$ cat config.mk
export PLATFORM = ihp-sg13g2
export DESIGN_NAME = control_sequencer_flat
export DESIGN_NICKNAME = d
export VERILOG_FILES = /design/src/rtl/control_sequencer_if.sv /design/src/rtl/control_sequencer.sv /design/src/flat_wrapper.sv
export SDC_FILE = /design/constraint.sdc
export NUM_CORES = 1
export LEC_CHECK = 0
export BUFFER_PORTS_ARGS = -buffer_cell sg13g2_buf_2
export CORE_AREA = 20 20 83 86
export CTS_CLUSTER_SIZE = 8
export DETAILED_ROUTE_END_ITERATION = 6
export DIE_AREA = 0 0 103 106
export PLACE_DENSITY_LB_ADDON = 0.25
export SKIP_LAST_GASP = 1
export SLEW_MARGIN = 10
export SYNTH_ARGS = -nofsm -noshare
export SYNTH_HDL_FRONTEND = slang
export SYNTH_SLANG_ARGS = --single-unit
export TNS_END_PERCENT = 100
$ cat constraint.sdc
create_clock -name clk -period 0.9 [get_ports clk]
set_input_delay 0.045 -clock clk [delete_from_list [all_inputs] [get_ports clk]]
set_output_delay 0.045 -clock clk [all_outputs]
set_load 0.005 [all_outputs]
$ cat src/rtl/control_sequencer_if.sv
// Handshake and strobe bundle between the instruction decoder/datapath and the
// multi-cycle control sequencer.
interface control_sequencer_if #(
    parameter int unsigned OPCODE_W  = 3,
    parameter int unsigned BRANCH_W  = 2,
    parameter int unsigned SRC_SEL_W = 3
);
    logic                 stall;
    logic                 instr_valid;
    logic [OPCODE_W-1:0]  opcode;
    logic [BRANCH_W-1:0]  branch_type;
    logic                 z_flag;
    logic                 carry_flag;
    logic                 mem_rw;
    logic                 mem_ready;

    logic                 pc_load;
    logic                 pc_inc;
    logic                 alu_src_sel;
    logic                 reg_write;
    logic [SRC_SEL_W-1:0] reg_src_sel;
    logic                 flash_read;
    logic                 mem_req;
    logic                 mem_rw_out;
    logic                 retire;
    logic                 illegal_op;
    logic                 bus_error;

    // Sequencer side: consumes decode/status, issues control strobes
    modport master (
        input  stall, instr_valid, opcode, branch_type, z_flag, carry_flag,
               mem_rw, mem_ready,
        output pc_load, pc_inc, alu_src_sel, reg_write, reg_src_sel,
               flash_read, mem_req, mem_rw_out, retire, illegal_op, bus_error
    );

    // Core side: decoder, flash, RAM and datapath
    modport slave (
        output stall, instr_valid, opcode, branch_type, z_flag, carry_flag,
               mem_rw, mem_ready,
        input  pc_load, pc_inc, alu_src_sel, reg_write, reg_src_sel,
               flash_read, mem_req, mem_rw_out, retire, illegal_op, bus_error
    );
endinterface

$ cat src/rtl/control_sequencer.sv
// Multi-cycle control sequencer: FETCH/EXEC/MEM_ACC phases with flash wait
// states, RAM timeout, illegal-opcode trap and external stall.
module control_sequencer #(
    parameter int unsigned OPCODE_W    = 3,
    parameter int unsigned BRANCH_W    = 2,
    parameter int unsigned SRC_SEL_W   = 3,
    parameter int unsigned FLASH_WAIT  = 1,
    parameter int unsigned MEM_TIMEOUT = 8
) (
    input  logic                  clk,
    input  logic                  reset,
    control_sequencer_if.master   bus
);
    localparam int unsigned WCNT_W = 4;
    localparam int unsigned TCNT_W = 8;

    localparam logic [OPCODE_W-1:0] OP_RR      = OPCODE_W'(0);
    localparam logic [OPCODE_W-1:0] OP_IMM     = OPCODE_W'(1);
    localparam logic [OPCODE_W-1:0] OP_LOADIMM = OPCODE_W'(2);
    localparam logic [OPCODE_W-1:0] OP_MEM     = OPCODE_W'(3);
    localparam logic [OPCODE_W-1:0] OP_BRANCH  = OPCODE_W'(4);

    localparam logic [BRANCH_W-1:0] BR_UNB  = BRANCH_W'(0);
    localparam logic [BRANCH_W-1:0] BR_BIZ  = BRANCH_W'(1);
    localparam logic [BRANCH_W-1:0] BR_BINZ = BRANCH_W'(2);
    localparam logic [BRANCH_W-1:0] BR_BIC  = BRANCH_W'(3);

    localparam logic [SRC_SEL_W-1:0] SRC_ALU = SRC_SEL_W'(0);
    localparam logic [SRC_SEL_W-1:0] SRC_RAM = SRC_SEL_W'(1);
    localparam logic [SRC_SEL_W-1:0] SRC_IMM = SRC_SEL_W'(2);

    localparam logic [WCNT_W-1:0] WCNT_LAST = WCNT_W'(FLASH_WAIT);
    localparam logic [TCNT_W-1:0] TCNT_LAST = TCNT_W'(MEM_TIMEOUT - 1);

    typedef enum logic [1:0] {
        IDLE    = 2'd0,
        FETCH   = 2'd1,
        EXEC    = 2'd2,
        MEM_ACC = 2'd3
    } state_t;

    state_t              state, state_nxt;
    logic [WCNT_W-1:0]   wcnt, wcnt_nxt;
    logic [TCNT_W-1:0]   tcnt, tcnt_nxt;
    logic                rw_lat, rw_lat_nxt;
    logic                take_branch;

    logic                 pc_load, pc_inc, alu_src_sel, reg_write;
    logic [SRC_SEL_W-1:0] reg_src_sel;
    logic                 flash_read, mem_req, mem_rw_out;
    logic                 retire, illegal_op, bus_error;

    // State and latched access context
    always_ff @(posedge clk or negedge reset) begin
        if (!reset) begin
            state  <= IDLE;
            wcnt   <= '0;
            tcnt   <= '0;
            rw_lat <= 1'b0;
        end else begin
            state  <= state_nxt;
            wcnt   <= wcnt_nxt;
            tcnt   <= tcnt_nxt;
            rw_lat <= rw_lat_nxt;
        end
    end

    // Next state and strobes; strobes depend on live flags/handshakes
    always_comb begin
        state_nxt   = state;
        wcnt_nxt    = wcnt;
        tcnt_nxt    = tcnt;
        rw_lat_nxt  = rw_lat;
        take_branch = 1'b0;
        pc_load     = 1'b0;
        pc_inc      = 1'b0;
        alu_src_sel = 1'b0;
        reg_write   = 1'b0;
        reg_src_sel = SRC_ALU;
        flash_read  = 1'b0;
        mem_req     = 1'b0;
        mem_rw_out  = 1'b0;
        retire      = 1'b0;
        illegal_op  = 1'b0;
        bus_error   = 1'b0;

        case (state)
            IDLE: state_nxt = FETCH;

            FETCH: begin
                flash_read = 1'b1;
                // Data is only trusted once the wait-state count has elapsed
                if (bus.instr_valid && (wcnt == WCNT_LAST)) begin
                    state_nxt = EXEC;
                    wcnt_nxt  = '0;
                end else if (wcnt != WCNT_LAST) begin
                    wcnt_nxt = wcnt + WCNT_W'(1);
                end
            end

            EXEC: begin
                if (!bus.stall) begin
                    case (bus.opcode)
                        OP_RR, OP_IMM: begin
                            reg_write   = 1'b1;
                            reg_src_sel = SRC_ALU;
                            alu_src_sel = (bus.opcode == OP_IMM);
                            pc_inc      = 1'b1;
                            retire      = 1'b1;
                            state_nxt   = FETCH;
                        end
                        OP_LOADIMM: begin
                            reg_write   = 1'b1;
                            reg_src_sel = SRC_IMM;
                            pc_inc      = 1'b1;
                            retire      = 1'b1;
                            state_nxt   = FETCH;
                        end
                        OP_BRANCH: begin
                            case (bus.branch_type)
                                BR_UNB:  take_branch = 1'b1;
                                BR_BIZ:  take_branch = bus.z_flag;
                                BR_BINZ: take_branch = ~bus.z_flag;
                                BR_BIC:  take_branch = bus.carry_flag;
                                default: take_branch = 1'b0;
                            endcase
                            pc_load   = take_branch;
                            pc_inc    = ~take_branch;
                            retire    = 1'b1;
                            state_nxt = FETCH;
                        end
                        OP_MEM: begin
                            rw_lat_nxt = bus.mem_rw;
                            tcnt_nxt   = '0;
                            state_nxt  = MEM_ACC;
                        end
                        default: begin
                            illegal_op = 1'b1;
                            pc_inc     = 1'b1;
                            state_nxt  = FETCH;
                        end
                    endcase
                end
            end

            MEM_ACC: begin
                mem_req    = 1'b1;
                mem_rw_out = rw_lat;
                // A ready arriving on the timeout cycle still completes normally
                if (bus.mem_ready) begin
                    pc_inc    = 1'b1;
                    retire    = 1'b1;
                    if (!rw_lat) begin
                        reg_write   = 1'b1;
                        reg_src_sel = SRC_RAM;
                    end
                    state_nxt = FETCH;
                end else if (tcnt == TCNT_LAST) begin
                    bus_error = 1'b1;
                    pc_inc    = 1'b1;
                    state_nxt = FETCH;
                end else begin
                    tcnt_nxt = tcnt + TCNT_W'(1);
                end
            end

            default: state_nxt = IDLE;
        endcase
    end

    assign bus.pc_load     = pc_load;
    assign bus.pc_inc      = pc_inc;
    assign bus.alu_src_sel = alu_src_sel;
    assign bus.reg_write   = reg_write;
    assign bus.reg_src_sel = reg_src_sel;
    assign bus.flash_read  = flash_read;
    assign bus.mem_req     = mem_req;
    assign bus.mem_rw_out  = mem_rw_out;
    assign bus.retire      = retire;
    assign bus.illegal_op  = illegal_op;
    assign bus.bus_error   = bus_error;

endmodule

$ cat src/flat_wrapper.sv
// flat-port wrapper written by rule: the top's interface ports become plain ports
module control_sequencer_flat 
#(
    parameter int unsigned OPCODE_W    = 3,
    parameter int unsigned BRANCH_W    = 2,
    parameter int unsigned SRC_SEL_W   = 3,
    parameter int unsigned FLASH_WAIT  = 1,
    parameter int unsigned MEM_TIMEOUT = 8
)
  (clk, reset, bus_stall, bus_instr_valid, bus_opcode, bus_branch_type, bus_z_flag, bus_carry_flag, bus_mem_rw, bus_mem_ready, bus_pc_load, bus_pc_inc, bus_alu_src_sel, bus_reg_write, bus_reg_src_sel, bus_flash_read, bus_mem_req, bus_mem_rw_out, bus_retire, bus_illegal_op, bus_bus_error);
  control_sequencer_if #(.OPCODE_W(OPCODE_W), .BRANCH_W(BRANCH_W), .SRC_SEL_W(SRC_SEL_W)) bus_i ();
  input  logic clk;
  input  logic reset;
  input wire logic [$bits(bus_i.stall)-1:0] bus_stall;
  input wire logic [$bits(bus_i.instr_valid)-1:0] bus_instr_valid;
  input wire logic [$bits(bus_i.opcode)-1:0] bus_opcode;
  input wire logic [$bits(bus_i.branch_type)-1:0] bus_branch_type;
  input wire logic [$bits(bus_i.z_flag)-1:0] bus_z_flag;
  input wire logic [$bits(bus_i.carry_flag)-1:0] bus_carry_flag;
  input wire logic [$bits(bus_i.mem_rw)-1:0] bus_mem_rw;
  input wire logic [$bits(bus_i.mem_ready)-1:0] bus_mem_ready;
  output wire logic [$bits(bus_i.pc_load)-1:0] bus_pc_load;
  output wire logic [$bits(bus_i.pc_inc)-1:0] bus_pc_inc;
  output wire logic [$bits(bus_i.alu_src_sel)-1:0] bus_alu_src_sel;
  output wire logic [$bits(bus_i.reg_write)-1:0] bus_reg_write;
  output wire logic [$bits(bus_i.reg_src_sel)-1:0] bus_reg_src_sel;
  output wire logic [$bits(bus_i.flash_read)-1:0] bus_flash_read;
  output wire logic [$bits(bus_i.mem_req)-1:0] bus_mem_req;
  output wire logic [$bits(bus_i.mem_rw_out)-1:0] bus_mem_rw_out;
  output wire logic [$bits(bus_i.retire)-1:0] bus_retire;
  output wire logic [$bits(bus_i.illegal_op)-1:0] bus_illegal_op;
  output wire logic [$bits(bus_i.bus_error)-1:0] bus_bus_error;
  assign bus_i.stall = bus_stall;
  assign bus_i.instr_valid = bus_instr_valid;
  assign bus_i.opcode = bus_opcode;
  assign bus_i.branch_type = bus_branch_type;
  assign bus_i.z_flag = bus_z_flag;
  assign bus_i.carry_flag = bus_carry_flag;
  assign bus_i.mem_rw = bus_mem_rw;
  assign bus_i.mem_ready = bus_mem_ready;
  assign bus_pc_load = bus_i.pc_load;
  assign bus_pc_inc = bus_i.pc_inc;
  assign bus_alu_src_sel = bus_i.alu_src_sel;
  assign bus_reg_write = bus_i.reg_write;
  assign bus_reg_src_sel = bus_i.reg_src_sel;
  assign bus_flash_read = bus_i.flash_read;
  assign bus_mem_req = bus_i.mem_req;
  assign bus_mem_rw_out = bus_i.mem_rw_out;
  assign bus_retire = bus_i.retire;
  assign bus_illegal_op = bus_i.illegal_op;
  assign bus_bus_error = bus_i.bus_error;
  control_sequencer #(.OPCODE_W(OPCODE_W), .BRANCH_W(BRANCH_W), .SRC_SEL_W(SRC_SEL_W), .FLASH_WAIT(FLASH_WAIT), .MEM_TIMEOUT(MEM_TIMEOUT)) u_core (.clk(clk), .reset(reset), .bus(bus_i));
endmodule
After elaboration in Yosys (flattened, before gate mapping)
Index checks and enable logic that the tools add are counted.
{"block": "totals", "output_inout_bits": 13, "regBits": 15, "in_bits": 13}
{"block": "op_classes", "n_addsub": 2, "n_mux": 50, "n_bitwise": 3, "n_reduce_logical": 14, "n_eq_ne": 19}
{"op": "2-to-1 mux 8 bit", "n": 4}
{"op": "2-to-1 mux 1 bit", "n": 28}
{"op": "one-hot mux 8 bit (2 select lines)", "n": 1}
{"op": "2-to-1 mux 2 bit", "n": 6}
{"op": "adder 8 x 1 -> 8 bit (second input constant)", "n": 1}
{"op": "== test 2 bit (second input constant)", "n": 4}
{"op": "== test 8 x 3 -> 1 bit (second input constant)", "n": 1}
{"op": "2-to-1 mux 4 bit", "n": 2}
{"op": "!= test 2 bit (second input constant)", "n": 4}
{"op": "one-hot mux 1 bit (2 select lines)", "n": 4}
{"op": "one-hot mux 2 bit (4 select lines)", "n": 1}
{"op": "== test 3 x 2 -> 1 bit (second input constant)", "n": 2}
{"op": "2-to-1 mux 3 bit", "n": 2}
{"op": "one-hot mux 3 bit (2 select lines)", "n": 1}
{"op": "AND reduction 3 bit", "n": 2}
{"op": "AND reduction 5 bit", "n": 1}
{"op": "OR reduction 5 bit", "n": 1}
{"op": "adder 4 x 1 -> 4 bit (second input constant)", "n": 1}
{"op": "== test 2 x 1 -> 1 bit (second input constant)", "n": 2}
{"op": "== test 4 x 1 -> 1 bit (second input constant)", "n": 1}
{"op": "zero test 2 bit", "n": 2}
{"op": "!= test 4 x 1 -> 1 bit (second input constant)", "n": 1}
{"op": "one-hot mux 1 bit (4 select lines)", "n": 1}
{"op": "nonzero test 2 bit", "n": 2}
{"op": "11 further kinds", "n": 13}

Logic depth before layout (Yosys ltp)
Gate-level depths: netlist (run 1).
{"block": "logic_depth", "word_depth": 9, "depth_mapped": 5}

Worst setup path before layout (run 1)
Ideal clock, no wire load.
{"block": "synth_timing", "kind": "reg-to-reg", "start": "register u_core.state[1]", "end": "register u_core.tcnt[3]", "stages_incl_launch_ff": 6, "setup_ps": 122, "synth_period_minus_slack_ps": 986, "path_buffers": 0, "setup_slack_ps": -86, "t_arrival_ps": 864, "cell_sequence": "dfrbpq_1 -> nand2_1 -> inv_1 -> nand2_1 -> nor3_1 -> mux2_1"}
{"block": "synth_via", "elab_chain_len": 3}
{"element": "from (decl)", "line_no": "control_sequencer.sv:42", "text": "state_t state, state_nxt;"}
{"element": "from (signal assigned)", "line_no": "control_sequencer.sv:61", "text": "state <= state_nxt;"}
{"element": "== test 2 bit", "line_no": "control_sequencer.sv:87", "text": "case (state)"}
{"element": "!= test 2 bit (no line) or nonzero test 2 bit (tied branches)"}
{"element": "AND reduction 5 bit (no line)"}
{"element": "to (signal assigned)", "line_no": "control_sequencer.sv:63", "text": "tcnt <= tcnt_nxt;"}
{"element": "to (decl)", "line_no": "control_sequencer.sv:44", "text": "logic [TCNT_W-1:0] tcnt, tcnt_nxt;"}
Several ways; a longest one is shown, not always the timed one.
A chain may end at the register's enable or synchronous reset.

Final worst setup path (run 1)
{"block": "layout_timing", "start": "register u_core.state[0]", "end": "output bus_reg_src_sel[1]"}
{"block": "layout_via", "elab_chain_len": 2}
{"element": "== test 2 bit", "line_no": "control_sequencer.sv:87"}
{"element": "one-hot mux 3 bit (2 select lines) (*)", "line_no": "control_sequencer.sv:87"}
{"element": "to (decl)", "line_no": "flat_wrapper.sv:26", "text": "output wire logic [$bits(bus_i.reg_src_sel)-1:0] bus_reg_src_sel;"}
Every way passes the cells marked *; elsewhere a longest branch is shown, timed or not.

==> flow_summary.yaml, run 1 <==
synth:
  syn_area_per_cell_um2: 14.7
  ys_warn_count: 1
  synthDistinctLibCells: 26
  syn_area_um2: 1710
  synthCells: 117
  synth_nets: 130
  yosysSeqAreaShare_pct: 42.9
  ys_ff_latch: 15
die:
  die_w_um: 103
  initial_utilization_pct: 45.4
  dieArea_um2: 10900
  core_area_um2: 3770
  ios: 26
  num_tap_cells: 0
  dieHeight_um: 106
  num_rows: 16
power:
  switching_share_pct: 29.7
  pwr-share-seq_pct: 48.4
  p_switching_mw: 0.813
  combPwrFrac_pct: 41.2
  p_per_area_nw_per_um2: 1110
  leakage_nw: 95.9
  ir_worst_vdd_uv: 14200
  intPower_mw: 1.92
  pwr-share-clk_pct: 10.4
drt:
  drt-metal2-wl_um: 2610
  ant_nets: 0
  drt-total-wl_um: 4170
  vias: 1068
  drt_pre_antenna_iters: 4
  drc: 0
  routedWlPerCell_um: 21.8
  drtIter0Drc: 65
  avgViaCountPerCell: 5.59
  dr_wl_metal4_um: 91
  wl_metal3_um: 1470
critical_path:
  path_delay_family: "buffers and inverters"
  cp_num_buf_inv: 3
  crit_fanout: 4
  arrival_ps: 970
  reg2reg_from: "u_core.tcnt[5]"
  path_class: "flip-flop to primary output"
  critPathMaxStageDelay_ps: 210
  cpMostUsedCell: "buf_2"
  critPathCaptureType: "primary output"
  critPathSlowestCell: "dfrbpq_2"
  start_kind: "flip-flop"
  crit_start: "u_core.state[0]"
  cp_cell_sequence: "nor2_2, buf_2, nand3_1, buf_2, nor3_2, buf_2"
  crit_required_ps: 850
placement:
  port_buffers: 24
  place_worst_setup_slack_ps: -45.2
  hpwl_um: 3040
  place_congestion: 0.474
sta:
  fin_ws_ps: -118
  clock.fmax_mhz: 982
  fin_setup_tns_ps: -1020
  tightest_slew_ps: 171
  period_minus_slack_ps: 1020
  clock_skew_ps: 10.5
  hold_viol: 0
  finalSetupViolations: 17
  rsz0062_at_grt: "yes"
  drv_fanout: 0
  slew_headroom_pct: 93.2
  slew_violations: 0
  finalCritPeriodShare_pct: 113
clocking:
  cts_root_buffer: "buf_2"
  h-tree-depth: 2
  clk_pin_slew_ps: 60
  tritoncts: "done"
  cts.path.max_buffers: 2
  cts_buffers: 5
  cts.sinks: 15
  insertion_delay_ps: 190
worst_hold_path:
  hp-start: "bus_mem_rw"
  hp-class: "input pin to flip-flop"
run:
  drv_cap: 0
run_status:
  status: "finished, violations left"
  violations: "negative setup slack"
global_route:
  grt_pass1_wl_um: 6480
  grt_pass1_vias: 1067
  grt_overflow: 0
  antenna_found_initial: 0
  grt.total_usage_pct: 5.50
  grt_max_degree: 9
finish:
  areaGrowthSynthToFinish_pct: 43.3
  diodes: 0
  finalNetCount: 204
  drive_gt1_share_pct: 35.1
==> worst register-to-register path, delay by kind of cell (launching register included) <==
| kind | cells | stage delay [ps] |
|---|---|---|
| flops | 1 | 180 |
| buf+inv | 2 | 230 |
| compound gates | 2 | 190 |
| simple gates | 2 | 260 |
==> cells in the mapped netlist <==
cell      instances  share of area (%)
nand3b_1          1               0.74
nand4_1           2                1.3
and3_1            3                2.2
nand2b_1          4                2.1
mux2_1            5                5.3
dfrbpq_1         15                 43
inv_1            11                3.5
nor4_1            1               0.63
nor3_1           10                5.3
a21o_1            4                3.0
o21ai_1          10                5.3
a22oi_1           1               0.63
a21oi_1           6                3.2
nor4_2            1                1.3
tielo             1               0.42
nor2_1            6                2.5
and2_1            8                4.2
nor2b_1           1               0.53
or2_1             5                2.6
nand3_1          10                5.3
and4_2            1               0.95
buf_1             1               0.42
or4_1             1               0.85
nand2_1           6                2.5
nor2_2            1               0.63
xnor2_1           2                1.7
==> registers in the layout, indices dropped and copies added, names as in the netlist <==
register and count:
u_core.state 2, u_core.rw_lat 1, u_core.wcnt 4, u_core.tcnt 8
==> cells by family (layout without fill, tap and decap cells) <==
family	count (synthesis)	count (layout)	synth area share, %
buffers and inverters	12	86	3.92
xor gates and xnor gates	2	2	1.69
and+or+nand+nor	61	61	33.8
DFF	15	15	42.9
muxes	5	5	5.29
other	1	1	0.423
AOI/OAI and AO/OA	21	21	12.1
==> repair_timing <==
action,in CTS,in global routing
cloned,0,0
endpoints found under the setup margin,17,23
pin swaps,16,13
endpoints found under the hold margin,0,1
setup buffers,11,10
hold buffers,0,1
resized for setup,12,14
==> stage by stage <==
step	std cells	util, %	hold slack (ps)	cell area (µm²)	total power, mW
after detailed placement	164	56.4	206	2130	2.19
after global routing	191	65.1	22.9	2460	2.91
after floorplan	117	-	117	1730	1.79
final	191	65.1	42.7	2460	2.73
after CTS	181	61.5	19.8	2320	2.60
after global placement	164	56.4	214	2130	2.15
==> path summary, 6_finish.rpt <==
check / depth (start not counted) / end / slack [ps]
setup / recovery: 6 / bus_reg_src_sel[1] / -120
hold / removal: 2 / u_core.rw_lat / 40
setup reg to reg: 6 / u_core.tcnt[0] / -100
hold reg to reg: 1 / u_core.wcnt[3] / 310
max in group asynchronous: 2 / u_core.tcnt[0] / 580
min in group asynchronous: 1 / u_core.state[1] / 100
==> routing by layer <==
layer   vias up  global-route usage [%]  part of all wire, %
Metal5        -                       0                    0
Metal4        0                       0                  2.2
Metal3       30                    6.98                   35
Metal1      564                       -                    -
Metal2      474                    16.5                   63
==> area by class of cell <==
type / instances / area [µm²]
inverters: 11 / 61.7
repair buffers: 68 / 610
fillers: 206 / 1320
multi-input cells: 89 / 974
tie cells: 1 / 7.26
clock inverters: 1 / 5.44
clock buffers: 6 / 52.6
flip-flops and latches: 15 / 746
==> power groups by stage <==
stage	registers, mW	logic, mW	clock network [mW]
final	1.32	1.13	0.283
after global routing	1.34	1.24	0.326
after CTS	1.32	0.987	0.293
after detailed placement	1.32	0.874	0
after global placement	1.31	0.842	0
after floorplan	1.32	0.465	0
==> placed cells by master (no fill, tap or decap), types with 5 or more instances in the layout <==
master	Yosys	layout
nor3_2	0	5
nor3_1	10	5
mux2_1	5	5
o21ai_1	10	10
nor2_1	6	6
and2_1	8	7
a21oi_1	6	5
nand3_1	10	10
dfrbpq_2	0	6
dfrbpq_1	15	9
or2_1	5	5
inv_1	11	11
buf_2	0	42
buf_1	1	28
Power figures use the tool's default switching activity.
==> run 2: changes to the inputs <==
--- a/config.mk
+++ b/config.mk
@@ -10,7 +10,7 @@
 export CTS_CLUSTER_SIZE = 8
 export DETAILED_ROUTE_END_ITERATION = 6
 export DIE_AREA = 0 0 103 106
-export PLACE_DENSITY_LB_ADDON = 0.25
+export PLACE_DENSITY = 0.81
 export SKIP_LAST_GASP = 1
 export SLEW_MARGIN = 10
 export SYNTH_ARGS = -nofsm -noshare
==> flow_summary.yaml, run 2 (synthesized netlist as in run 1, its figures left out) <==
drt:
  drt-metal2-wl_um: 2620
  vias: 1118
  drt-total-wl_um: 4430
  ant_nets: 0
  routedWlPerCell_um: 23.3
  drt_pre_antenna_iters: 4
  avgViaCountPerCell: 5.88
  drtIter0Drc: 57
  drc: 0
  dr_wl_metal4_um: 178
  wl_metal3_um: 1630
finish:
  largest_register_ffs: 8
  reg_top3: "u_core.tcnt x8, u_core.wcnt x4, u_core.state x2"
  areaGrowthSynthToFinish_pct: 44.0
  final_common_cell: "buf_2"
  regMostFlops: "u_core.tcnt"
  multi_input_area_um2: 974
  most-common-layout-cells: "buf_2, buf_1, dfrbpq_1"
  diodes: 0
  seq_area_um2: 742
  fillers: 194
  finalNetCount: 203
  drive_gt1_share_pct: 33.7
critical_path:
  crit_required_ps: 850
  cp_cell_sequence: "nand3_1, nor4_2, buf_2, o21ai_1, o21ai_1, buf_2"
  crit_fanout: 2
  path_delay_family: "simple AND/OR/NAND/NOR gates"
  critPathSlowestCell: "dfrbpq_2"
  critPathMaxStageDelay_ps: 200
  reg2reg_from: "u_core.tcnt[2]"
  start_kind: "flip-flop"
  arrival_ps: 960
  crit_start: "u_core.tcnt[2]"
  critPathCaptureType: "primary output"
  path_class: "flip-flop to primary output"
  worst-r2r-setup-slack_ps: -80
  cp_num_buf_inv: 2
global_route:
  grt_use_metal4_pct: 0
  grt.total_usage_pct: 5.66
  grtUsagemetal3_pct: 7.97
  gr-usage-metal2_pct: 15.9
  grt_max_degree: 8
  grt_pass1_vias: 1057
  grt_pass1_wl_um: 6610
  antenna_found_initial: 0
  grt_overflow: 0
  grt_busiest_layer: "Metal2"
worst_hold_path:
  hp-start: "bus_stall"
  hp-class: "input pin to flip-flop"
die:
  die_w_um: 103
  dieArea_um2: 10900
  core_area_um2: 3770
  initial_utilization_pct: 45.4
  ios: 26
  dieHeight_um: 106
  num_tap_cells: 0
  num_rows: 16
sta:
  fin_setup_tns_ps: -935
  finalCritPeriodShare_pct: 112
  slew_headroom_pct: 91.3
  finalSetupViolations: 16
  clock_skew_ps: 3.67
  whs_ps: 18.3
  fin_ws_ps: -105
  slew_violations: 0
  period_minus_slack_ps: 1010
  drv_fanout: 0
  tightest_slew_ps: 219
  hold_viol: 0
  rsz0062_at_grt: "yes"
  clock.fmax_mhz: 995
clocking:
  cts.sinks: 15
  tritoncts: "done"
  cts_buffers: 5
  cts_root_buffer: "buf_2"
  insertion_delay_ps: 180
  h-tree-depth: 2
  cts.path.max_buffers: 2
  clk_pin_slew_ps: 50
power:
  fin_total_pwr_mw: 2.79
  leakage_nw: 96.6
  p_per_area_nw_per_um2: 1130
  ir_worst_vdd_uv: 8850
run_status:
  violations: "negative setup slack"
  status: "finished, violations left"
run:
  drv_cap: 0
placement:
  place_congestion: 0.489
  place_worst_setup_slack_ps: -60.6
  hpwl_um: 3130
  port_buffers: 24
run 2: changes by cell type in the layout (fill, tap and decap cells not counted), moves of 2 or more:
cell / change
buf_2: -4
buf_1: +2
buf_8: +2
dfrbpq_1: +2
dfrbpq_2: -2
inv_1: -2
run 2: stage by stage:
stage / util (%) / area (µm²) / instances
floorplan: - / 1730 / 117
global route: 65.4 / 2470 / 190
finish: 65.4 / 2470 / 190
detailed placement: 56.1 / 2120 / 163
global placement: 56.1 / 2120 / 163
CTS: 61.9 / 2340 / 182
run 2: where the power goes:
group / internal [mW] / switching [mW]
clock: 0.125 / 0.152
sequential: 1.21 / 0.100
combinational: 0.622 / 0.582
run 2: final timing paths:
kind / endpoint / depth (start not counted)
max: bus_pc_inc / 6
min: u_core.state[0] / 2
max reg2reg: u_core.tcnt[1] / 6
min reg2reg: u_core.wcnt[3] / 1
max in group asynchronous: u_core.tcnt[3] / 2
min in group asynchronous: u_core.tcnt[5] / 1
run 2: final cells by class:
cell class              count  share of cell area [%]
clock buffers               6                    2.13
clock inverters             1                   0.220
inverters                  11                    2.79
multi-input cells          89                    39.5
flip-flops and latches     15                    30.1
tie cells                   1                   0.294
repair buffers             67                    25.1
run 2: timing repair:
| item | CTS | global route |
|---|---|---|
| hold buffers | 0 | 0 |
| pin swaps | 12 | 19 |
| setup buffers | 12 | 9 |
| hold endpoints to repair | 0 | 0 |
| gates cloned | 0 | 0 |
| endpoints found under the setup margin | 15 | 22 |
| gates resized for setup | 14 | 13 |
run 2: per-layer routing:
metal   up-vias  part of all wire (%)
Metal5        -                     0
Metal4        0                   4.0
Metal1      565                     -
Metal2      516                    59
Metal3       37                    37
==> run 3: changes to the inputs <==
--- a/config.mk
+++ b/config.mk
@@ -10,7 +10,7 @@
 export CTS_CLUSTER_SIZE = 8
 export DETAILED_ROUTE_END_ITERATION = 6
 export DIE_AREA = 0 0 103 106
-export PLACE_DENSITY = 0.81
+export PLACE_DENSITY = 0.78
 export SKIP_LAST_GASP = 1
 export SLEW_MARGIN = 10
 export SYNTH_ARGS = -nofsm -noshare
==> constraint.sdc (replaced) <==
create_clock -name clk -period 1.2 [get_ports clk]
set_input_delay 0.06 -clock clk [delete_from_list [all_inputs] [get_ports clk]]
set_output_delay 0.06 -clock clk [all_outputs]
set_load 0.005 [all_outputs]
==> flow_summary.yaml, run 3 (synthesized netlist as in run 1, its figures left out) <==
finish:
  finalNetCount: 166
  largest_register_ffs: 8
  drive_gt1_share_pct: 22.4
  areaGrowthSynthToFinish_pct: 18.1
  diodes: 0
  final_area_um2: 2020
  reg_top3: "u_core.tcnt x8, u_core.wcnt x4, u_core.state x2"
  final_common_cell: "buf_2"
  most-common-layout-cells: "buf_2, dfrbpq_1, inv_1"
  regMostFlops: "u_core.tcnt"
sta:
  period_minus_slack_ps: 1100
  slew_headroom_pct: 90.4
  slew_violations: 0
  clock.fmax_mhz: 908
  rsz0062_at_grt: "no"
  hold_viol: 0
  clock_skew_ps: 8.81
  fin_setup_tns_ps: 0
  finalSetupViolations: 0
  finalCritPeriodShare_pct: 91.7
  drv_fanout: 0
  tightest_slew_ps: 240
clocking:
  insertion_delay_ps: 190
  cts.path.max_buffers: 2
  cts_root_buffer: "buf_2"
  clk_pin_slew_ps: 50
  cts_buffers: 5
  h-tree-depth: 2
  tritoncts: "done"
  cts.sinks: 15
drt:
  drtIter0Drc: 64
  ant_nets: 0
  avgViaCountPerCell: 6.11
  vias: 929
  drc: 0
  routedWlPerCell_um: 23.6
  drt-total-wl_um: 3590
  drt_pre_antenna_iters: 4
placement:
  hpwl_um: 2840
  place_congestion: 0.491
  port_buffers: 24
  placed_area_um2: 1960
worst_hold_path:
  hp-class: "input pin to flip-flop"
  min_path_cells: 2
  hp-start: "bus_stall"
  holdPathEnd: "u_core.state[0]"
die:
  num_rows: 16
  ios: 26
  core_area_um2: 3770
  dieHeight_um: 106
  initial_utilization_pct: 45.4
  num_tap_cells: 0
  die_w_um: 103
  dieArea_um2: 10900
power:
  leakage_nw: 116
  ir_worst_vdd_uv: 5590
  p_per_area_nw_per_um2: 858
critical_path:
  reg2reg_from: "u_core.tcnt[2]"
  reg2reg_to: "u_core.tcnt[6]"
  crit_fanout: 7
  worstRegToRegCells: 4
  worst-r2r-setup-slack_ps: 110
  critPathCaptureType: "primary output"
  start_kind: "flip-flop"
  crit_required_ps: 1140
  path_class: "flip-flop to primary output"
  arrival_ps: 1040
global_route:
  grt_max_degree: 9
  grt_pass1_wl_um: 5900
  grt_pass1_vias: 949
  grt.total_usage_pct: 4.98
  antenna_found_initial: 0
  grt_overflow: 0
run_status:
  status: "finished clean"
run:
  drv_cap: 0
## run 3: changes by cell type in the layout (fill, tap and decap cells not counted), sizes merged
cell,delta
buf,-38
## run 3: where the power goes
part	internal, mW	total [mW]	switching (mW)
registers	0.901	0.992	0.0910
clock network	0.0849	0.208	0.123
logic	0.242	0.537	0.294
total	1.23	1.74	0.508
## run 3: through the flow
| step | power, mW | utilization (%) | setup WS, ps | std cells | hold slack, ps |
|---|---|---|---|---|---|
| after CTS | 1.73 | 53.5 | 52.3 | 152 | 30.9 |
| final | 1.74 | 53.7 | 99.1 | 152 | 34.5 |
| after floorplan | 1.32 | - | 214 | 117 | 132 |
| after global routing | 1.84 | 53.7 | 10.3 | 152 | 22.5 |
| after detailed placement | 1.53 | 52.0 | 122 | 145 | 237 |
| after global placement | 1.50 | 52.0 | 163 | 145 | 220 |
## run 3: metal layers
layer	routed length, µm	track usage (%)
Metal2	2100	14.2
Metal3	1380	6.78
Metal4	105	0.0920
Metal5	0	0
## run 3: worst max-delay path: stages (launching register included)
cell	delay (ps)
dfrbpq_1	200
buf_1	150
inv_1	110
nor3_1	150
and3_1	150
buf_2	80
## run 3: how the worst max path moves through the flow
stage                 endpoint       startpoint  cells past startpoint  slack, ps
3_5_place_dp    u_core.tcnt[1]   u_core.tcnt[1]                      4        120
3_3_place_gp    u_core.tcnt[6]   u_core.tcnt[2]                      4        160
2_1_floorplan   u_core.tcnt[3]  u_core.state[1]                      5        210
4_1_cts          bus_bus_error  u_core.state[0]                      5         50
5_1_grt             bus_pc_inc   u_core.tcnt[0]                      5         10
6_report       bus_alu_src_sel  u_core.state[1]                      5        100
## run 3: repair_timing
| item | 4_1_cts | 5_1_grt |
|---|---|---|
| cloned | 0 | 0 |
| pin swaps | 1 | 0 |
| setup buffers | 1 | 0 |
| endpoints found under the setup margin | 1 | 2 |
| hold buffers | 0 | 0 |
| resized for setup | 0 | 2 |
## run 3: cell type report
class,instances,area (µm²)
Multi-Input combinational cell,89,909
Inverter,11,59.9
Timing Repair Buffer,30,261
Clock buffer,5,45.4
Clock inverter,1,5.44
Tie cell,1,7.26
Sequential cell,15,737
Fill cell,227,1750
